$ cat config.mk
export PLATFORM = ihp-sg13g2
export DESIGN_NAME = set_controller
export DESIGN_NICKNAME = d
export VERILOG_FILES = /design/src/rtl/clock_pkg.sv /design/src/rtl/bcd2_wrap.sv /design/src/rtl/set_controller.sv
export SDC_FILE = /design/constraint.sdc
export NUM_CORES = 1
export LEC_CHECK = 0
export BUFFER_PORTS_ARGS = -buffer_cell sg13g2_buf_4
export CORE_UTILIZATION = 58
export DETAILED_ROUTE_END_ITERATION = 16
export HOLD_SLACK_MARGIN = 0.12
export PLACE_DENSITY = 0.82
export SYNTH_ARGS = -nofsm -noshare
export SYNTH_HDL_FRONTEND = slang
export SYNTH_SLANG_ARGS = --single-unit
$ cat constraint.sdc
create_clock -name CP -period 2.4 [get_ports CP]
set_clock_uncertainty 0.1 [all_clocks]
set_input_delay 0.48 -clock CP [delete_from_list [all_inputs] [get_ports CP]]
set_output_delay 0.48 -clock CP [all_outputs]
set_load 0.02 [all_outputs]
$ cat src/rtl/clock_pkg.sv
// Shared definitions for the time/alarm set controller: state encoding,
// field codes, display symbols, BCD bounds and small decode helpers.
package clock_pkg;

    typedef enum logic [2:0] {
        S_IDLE   = 3'd0,
        S_E_HOUR = 3'd1,
        S_E_MIN  = 3'd2,
        S_E_SEC  = 3'd3,
        S_E_AMPM = 3'd4,
        S_COMMIT = 3'd5
    } state_t;

    localparam logic [1:0] FLD_HOUR = 2'd0;
    localparam logic [1:0] FLD_MIN  = 2'd1;
    localparam logic [1:0] FLD_SEC  = 2'd2;
    localparam logic [1:0] FLD_AMPM = 2'd3;

    localparam logic [3:0] SYM_AM    = 4'hA;
    localparam logic [3:0] SYM_PM    = 4'hB;
    localparam logic [3:0] SYM_BLANK = 4'hF;

    localparam logic [7:0] HOUR24_LO = 8'h00;
    localparam logic [7:0] HOUR24_HI = 8'h23;
    localparam logic [7:0] HOUR12_LO = 8'h01;
    localparam logic [7:0] HOUR12_HI = 8'h12;
    localparam logic [7:0] MS_LO     = 8'h00;
    localparam logic [7:0] MS_HI     = 8'h59;

    // True when v is a well-formed two-digit BCD value inside [lo, hi].
    function automatic logic bcd2_in_range(input logic [7:0] v,
                                           input logic [7:0] lo,
                                           input logic [7:0] hi);
        return (v[7:4] <= 4'd9) && (v[3:0] <= 4'd9) && (v >= lo) && (v <= hi);
    endfunction

    // Field code shown for each state; IDLE and COMMIT report hour (0).
    function automatic logic [1:0] field_of(input state_t s);
        logic [1:0] f;
        case (s)
            S_E_MIN:  f = FLD_MIN;
            S_E_SEC:  f = FLD_SEC;
            S_E_AMPM: f = FLD_AMPM;
            default:  f = FLD_HOUR;
        endcase
        return f;
    endfunction

    // Next edit state on key_next: seconds are skipped for alarms,
    // AM/PM is skipped in 24 h mode.
    function automatic state_t next_field_state(input state_t s,
                                                input logic   alarm,
                                                input logic   h24);
        state_t n;
        case (s)
            S_E_HOUR: n = S_E_MIN;
            S_E_MIN: begin
                if (!alarm)    n = S_E_SEC;
                else if (!h24) n = S_E_AMPM;
                else           n = S_E_HOUR;
            end
            S_E_SEC:  n = h24 ? S_E_HOUR : S_E_AMPM;
            S_E_AMPM: n = S_E_HOUR;
            default:  n = s;
        endcase
        return n;
    endfunction

endpackage

$ cat src/rtl/bcd2_wrap.sv
// Combinational two-digit BCD step: increments or decrements i_val by one,
// wrapping from i_hi to i_lo (and back) so the result stays in [lo, hi].
module bcd2_wrap (
    input  logic [7:0] i_val,
    input  logic [7:0] i_lo,
    input  logic [7:0] i_hi,
    input  logic       i_up,
    output logic [7:0] o_val
);

    // Digit-wise BCD carry/borrow with wrap at the bounds.
    always_comb begin
        o_val = i_val;
        if (i_up) begin
            if (i_val >= i_hi)
                o_val = i_lo;
            else if (i_val[3:0] >= 4'd9)
                o_val = {i_val[7:4] + 4'd1, 4'd0};
            else
                o_val = {i_val[7:4], i_val[3:0] + 4'd1};
        end else begin
            if (i_val <= i_lo)
                o_val = i_hi;
            else if (i_val[3:0] == 4'd0)
                o_val = {i_val[7:4] - 4'd1, 4'd9};
            else
                o_val = {i_val[7:4], i_val[3:0] - 4'd1};
        end
    end

endmodule

$ cat src/rtl/set_controller.sv
// Time/alarm set controller. A key_set in IDLE snapshots the live time into
// an edit register; next/inc/dec walk and adjust the fields; a second
// key_set commits with a one-cycle PE pulse; abort or an idle timeout drop
// the edit silently. The raw FSM state is exposed on o_dbg_state.
module set_controller
    import clock_pkg::*;
#(
    parameter logic [31:0] TIMEOUT_CYC = 32'd50_000_000
) (
    input  logic        CP,
    input  logic        CR,
    input  logic        key_set,
    input  logic        key_next,
    input  logic        key_inc,
    input  logic        key_dec,
    input  logic        key_abort,
    input  logic        mode,
    input  logic        time_mode,
    input  logic [31:0] cur_display,
    output logic [31:0] display_time,
    output logic        PE,
    output logic        mode_out,
    output logic        editing,
    output logic [1:0]  field,
    output logic [2:0]  o_dbg_state
);

    state_t      r_state;
    logic [31:0] r_edit;
    logic        r_alarm;
    logic        r_h24;
    logic [31:0] r_idle_cnt;
    logic        r_pe;
    logic        r_editing;
    logic [1:0]  r_field;

    state_t      w_nxt_state;
    logic [31:0] w_nxt_edit;
    logic [31:0] w_nxt_cnt;
    logic        w_any_key;
    logic        w_enter;
    logic        w_timeout;
    logic [7:0]  w_load_hour_lo;
    logic [7:0]  w_load_hour_hi;
    logic [7:0]  w_load_hour;
    logic [31:0] w_load;
    logic [7:0]  w_step_in;
    logic [7:0]  w_step_lo;
    logic [7:0]  w_step_hi;
    logic [7:0]  w_step_out;
    logic [7:0]  w_suffix_toggled;

    assign w_any_key = key_set | key_next | key_inc | key_dec | key_abort;
    // Abort outranks set, so a simultaneous abort also blocks edit entry.
    assign w_enter   = (r_state == S_IDLE) && key_set && !key_abort;
    assign w_timeout = (r_idle_cnt == TIMEOUT_CYC - 32'd1);

    // Snapshot of cur_display as it should appear at edit entry: illegal
    // hours clamp to the range minimum, alarms have no seconds, 24 h has
    // no suffix and 12 h blanks the upper suffix digit.
    always_comb begin
        w_load_hour_lo = time_mode ? HOUR24_LO : HOUR12_LO;
        w_load_hour_hi = time_mode ? HOUR24_HI : HOUR12_HI;
        w_load_hour    = bcd2_in_range(cur_display[31:24], w_load_hour_lo, w_load_hour_hi)
                         ? cur_display[31:24] : w_load_hour_lo;
        w_load[31:24]  = w_load_hour;
        w_load[23:16]  = cur_display[23:16];
        w_load[15:8]   = mode ? 8'h00 : cur_display[15:8];
        w_load[7:0]    = time_mode ? {SYM_BLANK, SYM_BLANK} : {SYM_BLANK, cur_display[3:0]};
    end

    // Select the byte and bounds for the single shared BCD stepper.
    always_comb begin
        w_step_in = r_edit[31:24];
        w_step_lo = r_h24 ? HOUR24_LO : HOUR12_LO;
        w_step_hi = r_h24 ? HOUR24_HI : HOUR12_HI;
        case (r_state)
            S_E_MIN: begin
                w_step_in = r_edit[23:16];
                w_step_lo = MS_LO;
                w_step_hi = MS_HI;
            end
            S_E_SEC: begin
                w_step_in = r_edit[15:8];
                w_step_lo = MS_LO;
                w_step_hi = MS_HI;
            end
            default: ;
        endcase
    end

    bcd2_wrap u_step (
        .i_val (w_step_in),
        .i_lo  (w_step_lo),
        .i_hi  (w_step_hi),
        .i_up  (key_inc),
        .o_val (w_step_out)
    );

    assign w_suffix_toggled = {r_edit[7:4], (r_edit[3:0] == SYM_AM) ? SYM_PM : SYM_AM};

    // Next-state, edit-register and idle-counter decode with key priority
    // abort > set > next > inc > dec; timeout only fires on a keyless cycle.
    always_comb begin
        w_nxt_state = r_state;
        w_nxt_edit  = r_edit;
        w_nxt_cnt   = r_idle_cnt;
        case (r_state)
            S_IDLE: begin
                w_nxt_cnt = 32'd0;
                if (w_enter) begin
                    w_nxt_state = S_E_HOUR;
                    w_nxt_edit  = w_load;
                end
            end
            S_COMMIT: begin
                w_nxt_state = S_IDLE;
                w_nxt_cnt   = 32'd0;
            end
            default: begin
                w_nxt_cnt = w_any_key ? 32'd0 : r_idle_cnt + 32'd1;
                if (key_abort) begin
                    w_nxt_state = S_IDLE;
                end else if (key_set) begin
                    w_nxt_state = S_COMMIT;
                end else if (key_next) begin
                    w_nxt_state = next_field_state(r_state, r_alarm, r_h24);
                end else if (key_inc || key_dec) begin
                    case (r_state)
                        S_E_HOUR: w_nxt_edit[31:24] = w_step_out;
                        S_E_MIN:  w_nxt_edit[23:16] = w_step_out;
                        S_E_SEC:  w_nxt_edit[15:8]  = w_step_out;
                        default:  w_nxt_edit[7:0]   = w_suffix_toggled;
                    endcase
                end else if (w_timeout) begin
                    w_nxt_state = S_IDLE;
                    w_nxt_cnt   = 32'd0;
                end
            end
        endcase
    end

    // State, edit register, latched modes and registered outputs.
    always_ff @(posedge CP) begin
        if (CR) begin
            r_state    <= S_IDLE;
            r_edit     <= 32'h0;
            r_alarm    <= 1'b0;
            r_h24      <= 1'b0;
            r_idle_cnt <= 32'd0;
            r_pe       <= 1'b0;
            r_editing  <= 1'b0;
            r_field    <= FLD_HOUR;
        end else begin
            r_state    <= w_nxt_state;
            r_edit     <= w_nxt_edit;
            r_idle_cnt <= w_nxt_cnt;
            if (w_enter) begin
                r_alarm <= mode;
                r_h24   <= time_mode;
            end
            r_pe       <= (w_nxt_state == S_COMMIT);
            r_editing  <= (w_nxt_state != S_IDLE);
            r_field    <= field_of(w_nxt_state);
        end
    end

    assign display_time = r_editing ? r_edit : cur_display;
    assign PE           = r_pe;
    assign mode_out     = r_alarm;
    assign editing      = r_editing;
    assign field        = r_field;
    assign o_dbg_state  = r_state;

endmodule

# After elaboration in Yosys (flattened, before gate mapping)
# Index checks and enable logic that the tools add are counted.
[op_classes]
addsub = 5
magnitude_cmp = 7
eq_ne = 16
mux = 44
n_bitwise = 5
reduce_logical = 22
[ops]
columns = ["operator", "n"]
rows = [
  ["2-to-1 mux 32 bit", 12],
  ["2-to-1 mux 8 bit", 10],
  ["case mux 32 bit (2 select lines)", 1],
  ["adder 32 x 1 -> 32 bit (second input constant)", 1],
  ["equality test 32 x 26 -> 1 bit (second input constant)", 1],
  ["AND reduction 7 bit", 4],
  ["2-to-1 mux 3 bit", 8],
  ["case mux 8 bit (2 select lines)", 1],
  ["equality test 3 x 2 -> 1 bit (second input constant)", 4],
  ["equality test 3 bit (second input constant)", 4],
  ["2-to-1 mux 6 bit", 2],
  ["case mux 3 bit (4 select lines)", 1],
  ["adder 4 x 1 -> 4 bit (second input constant)", 2],
  ["greater-or-equal comparator 8 x 1 -> 1 bit", 1],
  ["greater-or-equal comparator 8 x 7 -> 1 bit", 1],
  ["less-or-equal comparator 4 bit (second input constant)", 2],
  ["less-or-equal comparator 8 x 1 -> 1 bit", 1],
  ["less-or-equal comparator 8 x 6 -> 1 bit", 1],
  ["2-to-1 mux 4 bit", 2],
  ["inequality test 2 x 1 -> 1 bit (second input constant)", 4],
  ["nonzero test 2 bit", 4],
  ["subtractor 4 x 1 -> 4 bit (second input constant)", 2],
  ["2-to-1 mux 7 bit", 1],
  ["case mux 2 bit (3 select lines)", 1],
  ["17 further kinds", 28],
]
[word_totals]
ff_bits = 73
in_bits = 41
out_inout_bits = 40
elab_cells = 111

# Logic depth before layout (Yosys ltp)
# Gate-level depths: netlist of run 1.
[logic_depth]
word_depth = 12
mapped_depth = 11
mapped_depth_nobuf = 7

# By module
# Synthesis of run 1 repeated with hierarchy kept, for this count alone.
[unflattened]
hier_cells = 644
area_unflattened_um2 = 9418.2
[modules_own_cells]
columns = ["mod", "instances", "cells_each", "area_per_inst_um2", "seq_area_each_um2"]
rows = [
  ["set_controller", 1, 503, 7807.2, 3429.2],
  ["bcd2_wrap", 1, 141, 1611.0, 0.0],
]

# Worst setup path after synthesis of run 1
# Ideal clock, no wire load.
[synth_path]
path_kind = "register to register"
startpoint = "register r_state[1], in the netlist o_dbg_state[1]"
endpoint = "register r_edit[8]"
setup_time_ns = 0.138
arrival_ns = 1.526
t_required_ns = 2.162
path_slack_ns = 0.636
path_stages_with_launch = 12
n_path_buf = 4
synth_period_minus_slack_ns = 1.764
path_cell_list = "dfrbpq_1 > buf_8 > nor2b_2 > buf_8 > mux2_1 > buf_2 > or4_1 > buf_1 > o21ai_1 > nand3_1 > and3_1 > a221oi_1"
[synth_between]
elab_chain_len = 12
word_cells_on_any_way = 35
cone_classes = "add/sub: 2; order compare: 3; eq/ne: 7; mux: 14; bitwise: 1; reduce/logical: 8"
[synth_rtl]
columns = ["element", "line", "rtl"]
rows = [
  ["start, declared", "set_controller.sv:28", "state_t r_state;"],
  ["start signal, assigned", "set_controller.sv:155", "r_state <= w_nxt_state;"],
  ["equality test 3 x 2 -> 1 bit (on tied branches)", "set_controller.sv:77, set_controller.sv:129", ""],
  ["OR reduction 2 bit (no source line) / case mux 8 bit (2 select lines) (equally long branches)", "n/a", ""],
  ["2-to-1 mux 1 bit (tied with other cells)", "set_controller.sv:77", "case (r_state)"],
  ["less-or-equal comparator 8 x 1 -> 1 bit (tied with other cells)", "bcd2_wrap.sv:22", "if (i_val <= i_lo)"],
  ["2-to-1 mux 8 bit (on tied branches)", "bcd2_wrap.sv:22, bcd2_wrap.sv:15", ""],
  ["2-to-1 mux 8 bit", "bcd2_wrap.sv:14", "if (i_up) begin"],
  ["2-to-1 mux 8 bit", "set_controller.sv:129", "case (r_state)"],
  ["2-to-1 mux 32 bit", "set_controller.sv:128", "end else if (key_inc || key_dec) begin"],
  ["2-to-1 mux 32 bit", "set_controller.sv:126", "end else if (key_next) begin"],
  ["2-to-1 mux 32 bit", "set_controller.sv:124", "end else if (key_set) begin"],
  ["2-to-1 mux 32 bit", "set_controller.sv:122", "if (key_abort) begin"],
  ["case mux 32 bit (2 select lines)", "set_controller.sv:108", "case (r_state)"],
  ["end signal, assigned", "set_controller.sv:156", "r_edit <= w_nxt_edit;"],
  ["end, declared", "set_controller.sv:29", "logic [31:0] r_edit;"],
]
# Several ways; a longest one is shown, not always the timed one. The select of a mux whose other input is x is not followed.
# A chain may end at the register's enable or synchronous reset.

# Worst setup path in the final report of run 1
[layout_path]
startpoint = "register r_state[1], in the netlist o_dbg_state[1]"
endpoint = "register r_edit[18]"
[layout_between]
elab_chain_len = 12
word_cells_on_any_way = 35
cone_classes = "add/sub: 2; order compare: 3; eq/ne: 7; mux: 14; bitwise: 1; reduce/logical: 8"
[layout_rtl]
columns = ["element", "line"]
rows = [
  ["equality test 3 x 2 -> 1 bit (on tied branches)", "set_controller.sv:77, set_controller.sv:129"],
  ["OR reduction 2 bit (no source line) / case mux 8 bit (2 select lines) (equally long branches)", "n/a"],
  ["2-to-1 mux 1 bit (tied with other cells)", "set_controller.sv:77"],
  ["less-or-equal comparator 8 x 1 -> 1 bit (tied with other cells)", "bcd2_wrap.sv:22"],
  ["2-to-1 mux 8 bit (on tied branches)", "bcd2_wrap.sv:22, bcd2_wrap.sv:15"],
  ["2-to-1 mux 8 bit", "bcd2_wrap.sv:14"],
  ["2-to-1 mux 8 bit", "set_controller.sv:129"],
  ["2-to-1 mux 32 bit", "set_controller.sv:128"],
  ["2-to-1 mux 32 bit", "set_controller.sv:126"],
  ["2-to-1 mux 32 bit", "set_controller.sv:124"],
  ["2-to-1 mux 32 bit", "set_controller.sv:122"],
  ["case mux 32 bit (2 select lines)", "set_controller.sv:108"],
]
# Several ways; a longest one is shown, not always the timed one. The select of a mux whose other input is x is not followed.

==> impl_metrics.env, run 1 <==
export IMPL_critical_path_buf_inv_count=2
export IMPL_grtUsageTotal_pct=10.07
export IMPL_taps=0
export IMPL_fin_area_sq_mm=0.01056
export IMPL_die_w_um=157.2
export IMPL_cts_sinks=70
export IMPL_regArea_sq_mm=0.003429
export IMPL_dr_pass1_iters=5
export IMPL_use_metal2_pct=27.68
export IMPL_place_congestion=0.5637
export IMPL_grt_pass1_wl_um=28760
export IMPL_maxCapViolations=0
export IMPL_postPlaceCellArea_sq_mm=0.01012
export IMPL_synth_seq_cells=70
export IMPL_grt_pass1_vias=4378
export IMPL_total_power_mw=2.858
export IMPL_use_metal4_pct=0.2572
export IMPL_cpMaxStageDelayCell="dfrbpq_1"
export IMPL_fin_crit_ns=2.064
export IMPL_drv_slew=0
export IMPL_cts_repair_resized=0
export IMPL_r2r_end="r_edit[18]"
export IMPL_metal3_length_um=7050
export IMPL_maxSlewHeadroom_pct=82.17
export IMPL_rsz0062_at_grt="false"
export IMPL_drt_wl_total_um=18030
export IMPL_fmax_ghz=0.4845
export IMPL_ys_types=38
export IMPL_startpoint_type="register"
export IMPL_worstReg2RegStart="o_dbg_state[1]"
export IMPL_syn_cell_area_sq_mm=0.008662
export IMPL_fin_nets=758
export IMPL_dieArea_sq_mm=0.02471
export IMPL_clkLatencyLatePin_ns=0.33
export IMPL_wl_metal2_um=9959
export IMPL_rrSetupSlack_ns=0.34
export IMPL_endpoint="r_edit[18]"
export IMPL_via_per_inst=6.177
export IMPL_crit_path_frequent_cell="buf_1"
export IMPL_ir_worst_vdd_mv=7.503
export IMPL_htreeDepth=4
export IMPL_synthFlopType="dfrbpq_1"
export IMPL_yosys_area_top_type_share_pct=39.59
export IMPL_finalCritPeriodShare_pct=86.01
export IMPL_drtIter0Drc=357
export IMPL_synthCells=558
export IMPL_grt_use_metal3_pct=13.92
export IMPL_cts_root_buf="buf_4"
export IMPL_multiInputGateArea_sq_mm=0.004503
export IMPL_final_antenna_net_count=0
export IMPL_start_util_pct=60.63
export IMPL_critPathMaxStageDelay_ns=0.23
export IMPL_worstSetupPathType="register to register"
export IMPL_fin_setup_tns_ns=0
export IMPL_cts_buffers=17
export IMPL_violations="max-fanout violations"
export IMPL_fin_cells=725
export IMPL_drive_above_1_share_pct=14.90
export IMPL_critPathTopFamily="simple AND/OR/NAND/NOR gates"
export IMPL_hold_viol=0
export IMPL_fanout_violations=1
export IMPL_hpwl_um=14550
export IMPL_yosys_top_cells_area="dfrbpq_1, mux2_1, nor2_1"
export IMPL_ff2ff_path_depth=9
export IMPL_worst_slew_pin_slew_ns=0.4469
export IMPL_worst_setup_path_end_kind="register"
export IMPL_routedWlPerCell_um=24.87
export IMPL_drcViolationCount=0
export IMPL_via_count=4478
export IMPL_core_area_sq_mm=0.01429
export IMPL_rows=31
export IMPL_synth_largest_area_cell="dfrbpq_1"
export IMPL_ctsLongestPathBuffers=2
export IMPL_syn_avg_cell_area_sq_um=15.52
export IMPL_cts_tree="done"
export IMPL_crit_chain="nor2b_2 > buf_1 > mux2_1 > buf_1 > nor3_2 > nand2_1 > o21ai_1 > a22oi_1 > a221oi_1"
export IMPL_post_cts_setup_buffers=0
export IMPL_synth_most_common_cell="dfrbpq_1"
export IMPL_io_pin_count=81
export IMPL_worstPathRequired_ns=2.46
export IMPL_ys_seq_area_share_pct=39.59
export IMPL_finalSetupViolations=0
export IMPL_area_delta_synth_final_pct=21.93
export IMPL_status="complete, but fails checks"
export IMPL_placed_cells=698
export IMPL_portBuffers=80
export IMPL_grt_start_max_net_pins=17
export IMPL_path_clk_slew_ns=0.03
export IMPL_antenna_cells=0
export IMPL_synth_common_cells="dfrbpq_1, nor2_1, mux2_1"
export IMPL_dieHeight_um=157.2
export IMPL_cp_depth=9
export IMPL_powerDensity_mw_per_mm2=270.6
export IMPL_gr_total_overflow=0
export IMPL_p_leak_nw=294.7
export IMPL_holdCritPathClass="input pin to register"
export IMPL_wl_metal4_um=1008
export IMPL_busiest_layer="Metal2"
export IMPL_cp_arrival_ns=2.13
export IMPL_nFillCells=662
export IMPL_crit_start="o_dbg_state[1]"
export IMPL_hold_buffers=0
export IMPL_antenna_found_initial=0
export IMPL_cp_max_fo=7
export IMPL_worst_hold_slack_ns=0.1971
export IMPL_yosys_warnings=1
## state kept, by name (all words and copies together), names as in the netlist
signal	flops
r_idle_cnt	32
r_edit	29
o_dbg_state	3
field	2
PE	1
editing	1
mode_out	1
r_h24	1
## through the flow
stage	worst slack (ns)	utilization, %
floorplan	0.6362	-
global placement	0.4750	70.80
detailed placement	0.3695	70.80
CTS	0.3673	73.93
global route	0.1348	73.93
finish	0.3358	73.93
## cells in the final DEF (no fill, tap or decap), drive strengths merged
cell type | netlist | final
xnor2 | 19 | 19
and4 | 5 | 5
nor2 | 60 | 60
and2 | 12 | 12
mux2 | 50 | 50
a22oi | 8 | 8
a221oi | 28 | 28
nand3b | 4 | 4
inv | 43 | 53
or4 | 5 | 5
tiehi | 1 | 70
nand3 | 19 | 19
nand4 | 10 | 10
nor2b | 9 | 9
buf | 47 | 135
a21oi | 36 | 36
nand2b | 3 | 3
nor3 | 15 | 15
nor4 | 12 | 12
or2 | 5 | 5
xor2 | 20 | 20
or3 | 6 | 6
a21o | 7 | 7
o21ai | 30 | 30
dfrbpq | 70 | 70
and3 | 5 | 5
nand2 | 29 | 29
## worst min path at each step
stage / endpoint / depth (start not counted) / slack [ns] / start
global placement: r_edit[6] / 2 / 0.18 / r_edit[6]
floorplan: r_edit[6] / 2 / 0.17 / r_edit[6]
global route: o_dbg_state[0] / 2 / 0.18 / CR
CTS: o_dbg_state[0] / 2 / 0.19 / CR
detailed placement: r_edit[6] / 2 / 0.19 / r_edit[6]
finish: o_dbg_state[0] / 2 / 0.20 / CR
## area by class of cell
cell class / instances / area share, %
clock buffers: 17 / 3.711
repair buffers: 118 / 13.62
clock inverters: 10 / 0.5154
multi-input cells: 397 / 42.64
tie cells: 70 / 4.810
flip-flops and latches: 70 / 32.47
inverters: 43 / 2.233
## cells by family after synthesis
kind of cell,synth area share (%)
and+or+nand+nor,21.32
AOI/OAI and AO/OA,13.63
buffers and inverters,8.337
DFF,39.59
muxes,10.49
xor gates and xnor gates,6.536
other,0.08379
## worst reg2reg max path, stage delays in order, from the launching register on
cell	delay, ns
dfrbpq_1	0.23
nor2b_2	0.23
buf_1	0.20
mux2_1	0.22
buf_1	0.15
nor3_2	0.20
nand2_1	0.13
o21ai_1	0.07
a22oi_1	0.14
a221oi_1	0.22
## per-layer routing
metal	share of wire (%)	vias up
Metal5	0.055	-
Metal2	55	2024
Metal1	-	2260
Metal3	39	190
Metal4	5.6	4
## power breakdown
group / switching, mW / internal (mW)
clock network: 0.338 / 0.514
logic: 0.192 / 0.170
registers: 0.0228 / 1.62
Note: power is estimated with default switching activity, not from simulation.
==> run 2, diff against run 1 <==
Settings changed: CORE_UTILIZATION 58 to 59, CTS_BUF_LIST from default to sg13g2_buf_8, PLACE_DENSITY 0.82 to 0.91.
==> run 2 against run 1 <==
  * The run still ends with max-fanout violations unresolved
  * Worst setup slack lost 0.015 ns
  * Fmax down 0.74%
  * Combinational power up 2%
  * Hold slack better by 0.010 ns
  * Utilization is 0.96 points higher
  * Flip-flop and latch count stayed put
  * Global-route usage is 0.52 points higher
  * Non-clock buffer count unchanged
  * Clock power increased by 2%
  * Power is 0.99% higher
  * Routed wire length increased by 5.1%
  * Design area increased by 0.10%
==> impl_metrics.env, run 2 (synthesis results as in run 1) <==
export IMPL_maxSlewHeadroom_pct=81.74
export IMPL_drive_above_1_share_pct=15.03
export IMPL_wl_metal4_um=1639
export IMPL_cp_max_fo=8
export IMPL_ir_worst_vdd_mv=3.917
export IMPL_grt_pass1_vias=4472
export IMPL_fin_cells=725
export IMPL_placed_cells=698
export IMPL_finalSetupViolations=0
export IMPL_cts_repair_resized=0
export IMPL_dieHeight_um=156.2
export IMPL_cts_tree="done"
export IMPL_fin_crit_ns=2.080
export IMPL_fmax_ghz=0.4809
export IMPL_dr_pass1_iters=5
export IMPL_cts_sinks=70
export IMPL_post_cts_setup_buffers=0
export IMPL_grt_start_max_net_pins=17
export IMPL_largest_reg_flops=32
export IMPL_dieArea_sq_mm=0.02439
export IMPL_via_count=4582
export IMPL_fanout_violations=1
export IMPL_path_clk_slew_ns=0.03
export IMPL_crit_chain="buf_1 > mux2_1 > mux2_1 > nor4_2 > nand3_1 > nand3_1 > a22oi_1 > a221oi_1"
export IMPL_largest_register="r_idle_cnt"
export IMPL_cts_root_buf="buf_8"
export IMPL_die_w_um=156.2
export IMPL_violations="max-fanout violations"
export IMPL_finalCritPeriodShare_pct=86.65
export IMPL_startpoint_type="register"
export IMPL_io_pin_count=81
export IMPL_drcViolationCount=0
export IMPL_critPathMaxStageDelay_ns=0.33
export IMPL_critical_path_buf_inv_count=1
export IMPL_drt_wl_total_um=18950
export IMPL_grt_pass1_wl_um=29830
export IMPL_powerDensity_mw_per_mm2=273.0
export IMPL_start_util_pct=61.35
export IMPL_final_common_cell="buf_4"
export IMPL_core_area_sq_mm=0.01412
export IMPL_rsz0062_at_grt="false"
export IMPL_place_ws_ns=0.3855
export IMPL_rows=31
export IMPL_via_per_inst=6.320
export IMPL_final_antenna_net_count=0
export IMPL_fin_setup_tns_ns=0
export IMPL_fin_nets=758
export IMPL_setup_slack_ns=0.3204
export IMPL_cp_arrival_ns=2.06
export IMPL_fin_util_pct=74.89
export IMPL_grtUsageTotal_pct=10.59
export IMPL_worst_slew_pin_slew_ns=0.4579
export IMPL_clkLatencyLatePin_ns=0.23
export IMPL_ctsLongestPathBuffers=2
export IMPL_final_cell_mix="buf_4, dfrbpq_1, tiehi"
export IMPL_total_power_mw=2.886
export IMPL_antenna_found_initial=0
export IMPL_worstPathRequired_ns=2.38
export IMPL_drv_slew=0
export IMPL_holdCritPathClass="register to register"
export IMPL_place_congestion=0.5144
export IMPL_wl_metal2_um=9908
export IMPL_routedWlPerCell_um=26.14
export IMPL_cpMaxStageDelayCell="nor4_2"
export IMPL_area_delta_synth_final_pct=22.06
export IMPL_taps=0
export IMPL_worst_setup_path_end_kind="register"
export IMPL_worstSetupPathType="register to register"
export IMPL_drtIter0Drc=478
export IMPL_maxCapViolations=0
export IMPL_htreeDepth=4
export IMPL_antenna_cells=0
export IMPL_p_leak_nw=292.4
export IMPL_portBuffers=80
export IMPL_hold_buffers=0
export IMPL_hold_viol=0
export IMPL_critPathTopFamily="simple AND/OR/NAND/NOR gates"
export IMPL_status="complete, but fails checks"
export IMPL_hpwl_um=14950
export IMPL_gr_total_overflow=0
export IMPL_cts_buffers=17
export IMPL_metal3_length_um=7290
-- run 2: path summary, 6_finish.rpt --
path | from | to | slack, ns | cells after the start
setup / recovery | o_dbg_state[0] | r_edit[17] | 0.32 | 8
hold reg to reg | r_edit[6] | r_edit[6] | 0.21 | 2
setup reg to reg | o_dbg_state[0] | r_edit[17] | 0.32 | 8
hold / removal | r_edit[6] | r_edit[6] | 0.21 | 2
-- run 2: final cells by class --
class	instances	area (sq um)
fillers	603	3545
flip-flops and latches	70	3429
multi-input cells	397	4503
clock inverters	10	54.43
inverters	43	235.9
tie cells	70	508.0
repair buffers	118	1441
clock buffers	17	401.0
-- run 2: metrics by stage --
step,cell area (sq um),hold slack (ns)
4_1_cts,10570,0.2105
5_1_grt,10570,0.2272
3_5_place_dp,10120,0.2008
6_report,10570,0.2074
2_1_floorplan,9163,0.1701
3_3_place_gp,10120,0.1817
-- run 2: routing by layer --
metal	up-vias	global-route usage, %	part of all wire [%]
Metal5	-	0.2506	0.61
Metal4	8	0.8989	8.6
Metal3	277	14.08	38
Metal2	2035	28.91	52
Metal1	2262	-	-
-- run 2: power by group --
part           total [mW]  switching [mW]  internal [mW]
combinational       0.369           0.198          0.171
clock               0.871           0.344          0.527
sequential           1.65          0.0237           1.62
total                2.89           0.566           2.32
-- run 2: worst register-to-register path: stages, from the launching register on --
cell      delay, ns
dfrbpq_1       0.27
buf_1          0.19
mux2_1         0.20
mux2_1         0.23
nor4_2         0.33
nand3_1        0.20
nand3_1        0.08
a22oi_1        0.15
a221oi_1       0.18
==> run 3, diff against run 2 <==
Settings changed: GPL_TIMING_DRIVEN from default to 0.
==> run 3 against run 2 <==
  * The run still ends with max-fanout violations unresolved
  * Die area unchanged
  * Non-clock buffer count increased by 36
  * Sequential power about the same
  * Utilization increased by 2.7 points
  * Sequential share of layout area decreased by 1.1 points
  * Final cell count increased by 5.0%
  * Hold slack got worse by 0.0050 ns
  * Combinational power increased by 6.8%
  * Power increased by 0.45%
  * Critical path type unchanged
  * Critical endpoint is now r_edit[28]
  * Largest power group unchanged
==> impl_metrics.env, run 3 (synthesis results as in run 1) <==
export IMPL_status="complete, but fails checks"
export IMPL_violations="max-fanout violations"
export IMPL_placed_cells=728
export IMPL_portBuffers=76
export IMPL_area_delta_synth_final_pct=26.46
export IMPL_maxCapViolations=0
export IMPL_core_area_sq_mm=0.01412
export IMPL_taps=0
export IMPL_worst_hold_slack_ns=0.2024
export IMPL_hold_buffers=0
export IMPL_cts_root_buf="buf_8"
export IMPL_worst_slew_pin_slew_ns=0.4895
export IMPL_dieHeight_um=156.2
export IMPL_worstSetupPathType="register to register"
export IMPL_total_power_mw=2.899
export IMPL_final_common_cell="buf_4"
export IMPL_ctsLongestPathBuffers=2
export IMPL_critPathTopFamily="buffers and inverters"
export IMPL_critPathMaxStageDelay_ns=0.20
export IMPL_htreeDepth=4
export IMPL_cp_max_fo=8
export IMPL_nFillCells=576
export IMPL_ir_worst_vdd_mv=3.575
export IMPL_crit_path_frequent_cell="buf_2"
export IMPL_powerDensity_mw_per_mm2=264.7
export IMPL_drv_slew=0
export IMPL_gr_total_overflow=0
export IMPL_crit_chain="buf_8 > buf_2 > nor2b_2 > buf_8 > buf_2 > mux2_1 > buf_4 > buf_1 > nor4_2 > buf_2 > nand2_2 > mux2_1 > nand2_1 > a221oi_1"
export IMPL_cpMaxStageDelayCell="dfrbpq_1"
export IMPL_drt_wl_total_um=19680
export IMPL_cp_arrival_ns=2.31
export IMPL_holdCritPathClass="register to register"
export IMPL_io_pin_count=81
export IMPL_largest_reg_flops=32
export IMPL_die_w_um=156.2
export IMPL_fmax_ghz=0.4297
export IMPL_cts_buffers=17
export IMPL_place_congestion=0.4568
export IMPL_antenna_cells=0
export IMPL_drcViolationCount=0
export IMPL_start_util_pct=61.35
export IMPL_maxSlewHeadroom_pct=80.48
export IMPL_hpwl_um=15240
export IMPL_final_antenna_net_count=0
export IMPL_drive_above_1_share_pct=16.03
export IMPL_dr_pass1_iters=5
export IMPL_path_clk_slew_ns=0.03
export IMPL_drtIter0Drc=474
export IMPL_grtUsageTotal_pct=11.17
export IMPL_grt_start_max_net_pins=17
export IMPL_fin_crit_ns=2.327
export IMPL_startpoint_type="register"
export IMPL_routedWlPerCell_um=25.87
export IMPL_grt_pass1_wl_um=31100
export IMPL_fanout_violations=1
export IMPL_via_count=4763
export IMPL_finalSetupViolations=0
export IMPL_hold_viol=0
export IMPL_fin_cells=761
export IMPL_final_cell_mix="buf_4, dfrbpq_1, tiehi"
export IMPL_cts_sinks=70
export IMPL_finalCritPeriodShare_pct=96.96
export IMPL_fin_nets=794
export IMPL_antenna_found_initial=0
export IMPL_worst_setup_path_end_kind="register"
export IMPL_via_per_inst=6.259
export IMPL_grt_pass1_vias=4651
export IMPL_critical_path_buf_inv_count=7
export IMPL_cts_tree="done"
export IMPL_rows=31
export IMPL_dieArea_sq_mm=0.02439
export IMPL_clkLatencyLatePin_ns=0.23
export IMPL_largest_register="r_idle_cnt"
export IMPL_worstPathRequired_ns=2.38
export IMPL_p_leak_nw=277.4
==> run 3: path summary, 6_finish.rpt <==
check / endpoint / slack [ns] / from / cells after the start
setup / recovery: r_edit[28] / 0.07 / o_dbg_state[1] / 14
hold / removal: r_edit[6] / 0.20 / r_edit[6] / 2
setup reg to reg: r_edit[28] / 0.07 / o_dbg_state[1] / 14
hold reg to reg: r_edit[6] / 0.20 / r_edit[6] / 2
==> run 3: area by class of cell <==
type                            instances  area, sq um  share of cell area, %
Clock buffer                           17        401.0                  3.661
Timing Repair Buffer                  107         1335                  12.19
Tie cell                               70        508.0                  4.638
Inverter                               43        235.9                  2.153
Sequential cell                        70         3429                  31.31
Clock inverter                         10        54.43                 0.4969
Buffer                                 47        486.3                  4.439
Multi-Input combinational cell        397         4503                  41.11
==> run 3: power by group <==
part | total [mW] | internal [mW] | switching (mW)
Combinational | 0.394 | 0.185 | 0.210
Sequential | 1.64 | 1.62 | 0.0188
Clock | 0.864 | 0.527 | 0.337
==> run 3: worst reg2reg max path, stage by stage, from the launching register on <==
cell and delay [ns]:
dfrbpq_1 0.20, buf_8 0.08, buf_2 0.12, nor2b_2 0.16, buf_8 0.09, buf_2 0.13
mux2_1 0.19, buf_4 0.08, buf_1 0.16, nor4_2 0.17, buf_2 0.14, nand2_2 0.08
mux2_1 0.16, nand2_1 0.14, a221oi_1 0.18
==> run 3: metal layers <==
layer | up-vias | wire length, um | share of wire, % | track usage (%)
Metal1 | 2339 | - | - | -
Metal2 | 2144 | 10060 | 51 | 28.84
Metal3 | 262 | 7829 | 40 | 16.01
Metal4 | 18 | 1663 | 8.4 | 1.199
Metal5 | - | 135 | 0.69 | 0.1916
==> run 3: repair_timing <==
item / CTS / global route
endpoints found under the setup margin: 14 / 20
pin swaps: 1 / 2
setup buffers: 5 / 1
resized for setup: 0 / 3
==> run 3: metrics by stage <==
stage / utilization [%] / instance area [sq um] / setup slack (ns) / setup TNS (ns)
finish: 77.59 / 10950 / 0.07285 / 0
global route: 77.59 / 10950 / -0.01160 / -0.02805
CTS: 77.48 / 10940 / 0.04910 / 0
detailed placement: 74.00 / 10450 / -0.08053 / -0.6570
global placement: 72.72 / 10270 / 0.4414 / 0
floorplan: - / 9163 / 0.6362 / 0
